### src/rtl/bus_decoder_ws.sv
// bus_decoder_ws: registered memory-map decoder with per-region wait states; ROM-write error path under DECODE_ERR_EN.
module bus_decoder_ws #(
  parameter int ADDR_W = 20,
  parameter int RAM_CHIPS = 4,
  parameter logic [ADDR_W-1:0] ROM_TOP = 20'h04000,
  parameter logic [ADDR_W-1:0] VR_BASE = 20'hF0000,
  parameter int unsigned ROM_WS = 2,
  parameter int unsigned RAM_WS = 0,
  parameter int unsigned VR_WS = 1
) (
  input  logic                 clk,
  input  logic                 reset,
  input  logic                 req,
  input  logic                 we,
  input  logic [ADDR_W-1:0]    addr,
  output logic [ADDR_W-1:0]    addr_q,
  output logic                 we_q,
  output logic                 cs_rom,
  output logic                 cs_vr,
  output logic [RAM_CHIPS-1:0] cs_ram,
  output logic                 busy,
  output logic                 ready,
  output logic                 err
);
  localparam int BW = $clog2(RAM_CHIPS);
`ifdef DECODE_ERR_EN
  localparam logic ERR_EN = 1'b1;
`else
  localparam logic ERR_EN = 1'b0;
`endif
  typedef enum logic [1:0] {IDLE, WAIT, ACK} state_t;
  state_t state;
  logic [3:0] cnt, ws;
  logic is_rom, is_vr, rom_wr;
  logic [RAM_CHIPS-1:0] bank_sel;
  always_comb begin
    is_rom = addr < ROM_TOP;
    is_vr = !is_rom && addr >= VR_BASE;
    rom_wr = ERR_EN && is_rom && we;
    ws = rom_wr ? 4'd0 : is_rom ? 4'(ROM_WS) : is_vr ? 4'(VR_WS) : 4'(RAM_WS);
    bank_sel = (is_rom || is_vr) ? '0 : RAM_CHIPS'(1) << addr[ADDR_W-1 -: BW];
  end
  always_ff @(posedge clk) begin
    if (reset) begin
      state <= IDLE;
      cnt <= 4'd0;
      addr_q <= '0;
      we_q <= 1'b0;
      cs_rom <= 1'b0;
      cs_vr <= 1'b0;
      cs_ram <= '0;
      busy <= 1'b0;
      ready <= 1'b0;
      err <= 1'b0;
    end else begin
      case (state)
        IDLE: if (req) begin
          addr_q <= addr;
          we_q <= we;
          cs_rom <= is_rom && !rom_wr;
          cs_vr <= is_vr;
          cs_ram <= bank_sel;
          busy <= 1'b1;
          cnt <= ws;
          err <= rom_wr;
          ready <= !rom_wr && ws == 4'd0;
          state <= ws != 4'd0 ? WAIT : ACK;
        end
        WAIT: begin
          cnt <= cnt - 4'd1;
          if (cnt == 4'd1) begin
            state <= ACK;
            ready <= 1'b1;
          end
        end
        ACK: begin
          state <= IDLE;
          cs_rom <= 1'b0;
          cs_vr <= 1'b0;
          cs_ram <= '0;
          busy <= 1'b0;
          ready <= 1'b0;
          err <= 1'b0;
        end
        default: state <= IDLE;
      endcase
    end
  end
endmodule

### config.mk
export PLATFORM = ihp-sg13g2
export DESIGN_NAME = bus_decoder_ws
export DESIGN_NICKNAME = d
export VERILOG_FILES = /design/src/rtl/bus_decoder_ws.sv
export SDC_FILE = /design/constraint.sdc
export NUM_CORES = 1
export LEC_CHECK = 0
export ABC_CLOCK_PERIOD_IN_PS = 1700
export BUFFER_PORTS_ARGS = -buffer_cell sg13g2_buf_1
export CAP_MARGIN = 20
export CELL_PAD_IN_SITES_DETAIL_PLACEMENT = 0
export CELL_PAD_IN_SITES_GLOBAL_PLACEMENT = 1
export CORE_MARGIN = 20
export CORE_UTILIZATION = 35
export DETAILED_ROUTE_END_ITERATION = 10
export PLACE_DENSITY = 0.72
export SLEW_MARGIN = 20
export SYNTH_ARGS = -nofsm -noshare
export SYNTH_HDL_FRONTEND = slang
export SYNTH_SLANG_ARGS = --single-unit
### constraint.sdc
create_clock -name clk -period 1.7 [get_ports clk]
set_input_delay 0.17 -clock clk [delete_from_list [all_inputs] [get_ports clk]]
set_output_delay 0.17 -clock clk [all_outputs]
set_load 0.02 [all_outputs]
Word level (Yosys, flattened, before mapping)
Index checks and enable logic that the tools add are counted.

storage, ports and cells
  flip-flop bits (word level) = 36
  output and inout port bits = 30
  word-level logic and storage cells = 55

cells by class
  $add $sub $neg = 1
  magnitude comparators = 2
  equality and inequality tests = 5
  shifts and indexed selects = 1
  muxes and demuxes = 22
  reductions and logical operators = 14

operators by type and width
  kind                                                                     count
  20-bit >= comparator (second input constant)                             1
  20-bit by 15-bit < comparator with 1-bit output (second input constant)  1
  4-bit one-hot mux with 2 select lines                                    2
  4-bit 2-to-1 mux                                                         3
  2-bit 2-to-1 mux                                                         4
  1-bit one-hot mux with 2 select lines                                    4
  2-bit AND reduction                                                      4
  1-bit 2-to-1 mux                                                         7
  4-bit by 1-bit equality test with 1-bit output (second input constant)   1
  4-bit logical NOT                                                        1
  2-bit inequality test (second input constant)                            2
  2-bit one-hot mux with 2 select lines                                    1
  2-bit nonzero test                                                       2
  4-bit nonzero test                                                       1
  1-bit by 2-bit << shifter with 4-bit output (first input constant)       1
  4-bit by 1-bit subtractor with 4-bit output (second input constant)      1
  1-bit one-hot mux with 3 select lines                                    1
  3-bit AND reduction                                                      1
  3-bit nonzero test                                                       1
  2-bit by 1-bit equality test with 1-bit output (second input constant)   1
  2-bit equality test (second input constant)                              1
  2-bit logical NOT                                                        1
  1-bit logical AND                                                        1
  1-bit logical NOT                                                        1
  1-bit logical OR                                                         1

Longest topological paths before layout
  word-level depth = 9
  mapped depth = 6
  depth with buffers taken out = 4

Least setup slack after synthesis
Ideal clock, no wire load.

  kind = register -> register
  start point = register state[0]
  end point = register cnt[0]
  data arrival time = 0.674 ns
  data required time = 1.574 ns
  path slack = 0.900 ns
  cell stages (with the launch flop) = 6
  buffers on the path = 1
  cells stage by stage = dfrbpq_1 -> nor2_2 -> and2_1 -> buf_8 -> nand4_1 -> a21oi_1

between the ends
  longest elaborated chain between the ends = 3
  elaborated cells on any way between the ends = 6

RTL lines
  item                                                                                 line  text
  start: declaration                                                                   32    state_t state;
  start signal: assignment                                                             67    state <= ws != 4'd0 ? WAIT : ACK;
  2-bit by 1-bit equality test with 1-bit output or 2-bit logical NOT (tied branches)  56    case (state)
  2-bit nonzero test (no source line) or 2-bit inequality test (tied branches)         -
  2-bit AND reduction (no source line)                                                 -
  end signal: assignment                                                               64    cnt <= ws;
  end signal: assignment                                                               70    cnt <= cnt - 4'd1;
  end: declaration                                                                     33    logic [3:0] cnt, ws;

Several ways; a longest one is shown, not always the timed one.
A chain may end at the register's enable or synchronous reset.

Final worst setup path
  start point = register state[0]
  end point = register addr_q[5]

between the ends
  longest elaborated chain between the ends = 2

RTL lines
  item                                  line  text
  2-bit logical NOT                     56
  2-bit AND reduction (no source line)  -
  end signal: assignment                58    addr_q <= addr;
  end: declaration                      16    output logic [ADDR_W-1:0] addr_q,

No other way between the ends.

==> results_tabular.tex <==
\begin{tabular}{lr}
\hline
Metric & Value \\
\hline
\multicolumn{2}{l}{\textbf{Clocking}} \\
\quad Number of gates resized after cts & 0 \\
\quad Count of buffers added by post-CTS timing repair for setup & 0 \\
\quad Number of CTS-inserted buffers & 9 \\
\quad Clock slew at the register clock pins of the worst setup and hold paths & $\sim$40 ps \\
\quad Clock latency reported for the late side of the worst-skew pair & between 200 and 250 ps \\
\quad Post-cts hold buffer count & 0 \\
\quad Number of H-tree levels & 3 \\
\quad Number of buffers between clock root and the deepest sink & 2 \\
\quad CTS tree & done \\
\quad Number of sinks handled by clock tree synthesis & 35 \\
\quad Root buffer selected by CTS & buf\_4 \\
\multicolumn{2}{l}{\textbf{Global routing}} \\
\quad Vias in the first global route & 1,484 \\
\quad Global Route Usage Sum & 5.03\% \\
\quad Overflow left after global routing & 0 \\
\quad Largest net degree at the start of global routing & 9 \\
\quad Number of antenna violations at the first check in global routing & 0 \\
\quad Wire length of the first global-routing pass & between 9000 and 10,000 um \\
\multicolumn{2}{l}{\textbf{STA}} \\
\quad Maximum operating frequency & 926 MHz \\
\quad Max transition margin & 81.4\% \\
\quad Max-fanout violation count & 0 \\
\quad Setup repair after global routing missed its margin & false \\
\quad Tmin final & 1080 ps \\
\quad Tightest hold margin & 103 ps \\
\quad Slew Limit Fails & 0 \\
\quad Final critical-path share of the clock period & between 60\% and 70\% \\
\quad Final hold vios & 0 \\
\quad Setup slack of the critical path after layout & 620 ps \\
\quad Fin Setup TNS & 0 ps \\
\quad Total of endpoints with negative setup slack in the final report & 0 \\
\quad Worst clock skew & 5.96 ps \\
\quad Transition time of the tightest slew-check pin & 466 ps \\
\multicolumn{2}{l}{\textbf{Placed design}} \\
\quad Worst slack after detailed placement & 620 ps \\
\quad Final HPWL from detailed placement & 4650 um \\
\quad Placed cell count & 262 \\
\quad Final weighted congestion in routability-driven placement & 0.516 \\
\quad Port-buffer cells & 52 \\
\multicolumn{2}{l}{\textbf{Synth}} \\
\quad Most used flip-flop cell after synthesis & dfrbpq\_1 \\
\quad Top area cells in the synthesized netlist & dfrbpq\_1 58\%, nand2\_1 12\%, a21oi\_1 9.2\% \\
\quad Number of warnings printed during yosys synthesis & 1 \\
\quad \#FFs+latches synth & 35 \\
\quad Library cell occupying the most area in the post-synthesis netlist & dfrbpq\_1 \\
\quad Area share of the leading cell type in the synthesized netlist & 58.2\% \\
\quad Post-Syn Instances & 175 \\
\quad Sequential share of the synthesized area & 58.2\% \\
\quad List of most frequent post-synthesis cells & 48 x nand2\_1, 35 x dfrbpq\_1, 30 x a21oi\_1 \\
\quad Synthesized area & 0.00295 mm\^{}2 \\
\quad Mean cell area of the mapped netlist & 16.8 um\^{}2 \\
\quad Dominant cell by count in the synthesized netlist & nand2\_1 \\
\quad Count of cell types in the netlist & 26 \\
\multicolumn{2}{l}{\textbf{Route}} \\
\quad Antenna-violating nets left & 0 \\
\quad DRT Wirelength & 5850 um \\
\quad Violation count after the first detailed-routing iteration & 40 \\
\quad DRC violation count after routing & 0 \\
\quad Routed via count & 1,378 \\
\quad Initial DRT Pass Iterations & 4 \\
\quad Detail-routed net length per standard cell & 21.2 um \\
\quad Vias per cell & around 5.0 \\
\multicolumn{2}{l}{\textbf{Layout}} \\
\quad Core Util, Final & 46.6\% \\
\quad Count of inserted antenna diode cells & 0 \\
\quad Fraction of final layout cells sized beyond drive strength 1 & roughly 4\% \\
\quad Area growth syn-to-layout & 25.5\% \\
\quad Fill cell instance count of the final layout & 526 \\
\quad Number of nets in the finished design & around 300 \\
\quad Cell Count, Final, Fillers Out & 276 \\
\multicolumn{2}{l}{\textbf{Worst setup path}} \\
\quad Highest fanout seen on the critical path & 8 \\
\quad Crit end category & register \\
\quad Type of the setup path with the least slack & reg -> reg \\
\quad Arrival time at the worst endpoint & 1180 ps \\
\quad Worst Path Required & 1800 ps \\
\quad Element type at the critical path start & register \\
\multicolumn{2}{l}{\textbf{Floorplanning}} \\
\quad Number of rows created at floorplan & 23 \\
\quad Core box area & 0.00793 mm\^{}2 \\
\quad I/O pins & 54 \\
\quad Horizontal extent of the die & 132 um \\
\quad DIE HEIGHT & 132 um \\
\quad Total Die Area & 0.0174 mm\^{}2 \\
\quad Initial Utilization & between 30\% and 40\% \\
\quad Tapcells & 0 \\
\multicolumn{2}{l}{\textbf{Pwr}} \\
\quad Leakage & 266 nW \\
\quad Worst ir drop on vdd & 4.16 mV \\
\quad Power density normalized to cell area & 470 mW/mm\^{}2 \\
\multicolumn{2}{l}{\textbf{Outcome}} \\
\quad Run status & completed \\
\multicolumn{2}{l}{\textbf{Run}} \\
\quad Maximum capacitance violations & 0 \\
\multicolumn{2}{l}{\textbf{Hold path}} \\
\quad Class of the most critical hold timing path & in -> reg \\
\hline
\end{tabular}
## path summary, 6_finish.rpt
| path | from | endpoint | slack, ps | depth (start not counted) |
|---|---|---|---|---|
| max | state[0]$_SDFFE_PP0P_ | addr_q[5]$_SDFFE_PP0P_ | 620 | 6 |
| min | addr[13] | addr_q[13]$_SDFFE_PP0P_ | 100 | 3 |
| min reg2reg | addr_q[11]$_SDFFE_PP0P_ | addr_q[11]$_SDFFE_PP0P_ | 300 | 2 |
| max reg2reg | state[0]$_SDFFE_PP0P_ | addr_q[5]$_SDFFE_PP0P_ | 620 | 6 |
## layout make-up
class | instances | area [um^2] | share of cell area [%]
Sequential cell | 35 | 1710 | 46.4
Multi-Input combinational cell | 124 | 1080 | 29.3
Timing Repair Buffer | 64 | 464 | 12.6
Tie cell | 36 | 261 | 7.07
Clock buffer | 9 | 131 | 3.53
Clock inverter | 5 | 27.2 | 0.736
Inverter | 3 | 16.3 | 0.442
## report_power, final
part	internal, mW	switching (mW)	total, mW
logic	0.0525	0.102	0.154
registers	1.16	0.0150	1.18
clock network	0.203	0.200	0.403
## per-stage QoR
step           instance area (um^2)  power [mW]
6_report                       3700        1.74
4_1_cts                        3700        1.76
2_1_floorplan                  3190        1.30
3_3_place_gp                   3540        1.35
3_5_place_dp                   3540        1.35
5_1_grt                        3700        1.81
## kinds of logic (layout without fill, tap and decap cells)
kind of cell,count (synthesis),in the layout,synth area share (%)
muxes,1,1,0.616
and+or+nand+nor,83,83,23.4
other,2,36,0.493
AOI/OAI and AO/OA,40,40,12.7
buffers and inverters,14,81,4.56
DFF,35,35,58.2
## worst max-delay path: stages, from the launching register on
cell      delay, ps
dfrbpq_1        250
nor2_2           60
nand2_1         130
buf_1           200
buf_1           160
nand2_1          80
a21oi_1          70
## cells in the final DEF (no fill, tap or decap), drive strengths merged, types with 4 or more instances in the layout
master | Yosys | layout
tiehi | 1 | 35
a22oi | 5 | 5
a21oi | 30 | 30
nor2 | 11 | 11
buf | 11 | 73
nand2b | 4 | 4
o21ai | 4 | 4
and2 | 4 | 4
nand2 | 48 | 48
nor3 | 4 | 4
inv | 3 | 8
dfrbpq | 35 | 35
## flip-flops by register name, indices dropped and copies added (netlist names)
signal  count
addr_q     20
busy        1
state       2
cs_rom      1
cs_ram      4
cnt         4
we_q        1
cs_vr       1
ready       1
## per-layer routing
layer / share of wire [%] / vias to the layer above / wire length, um / GRT usage (%)
Metal2: 54 / 595 / 3140 / 12.7
Metal3: 46 / 9 / 2670 / 8.02
Metal5: 0 / - / 0 / 0
Metal4: 0.84 / 0 / 49 / 0
Metal1: - / 774 / - / -
Note: power is estimated with default switching activity, not from simulation.
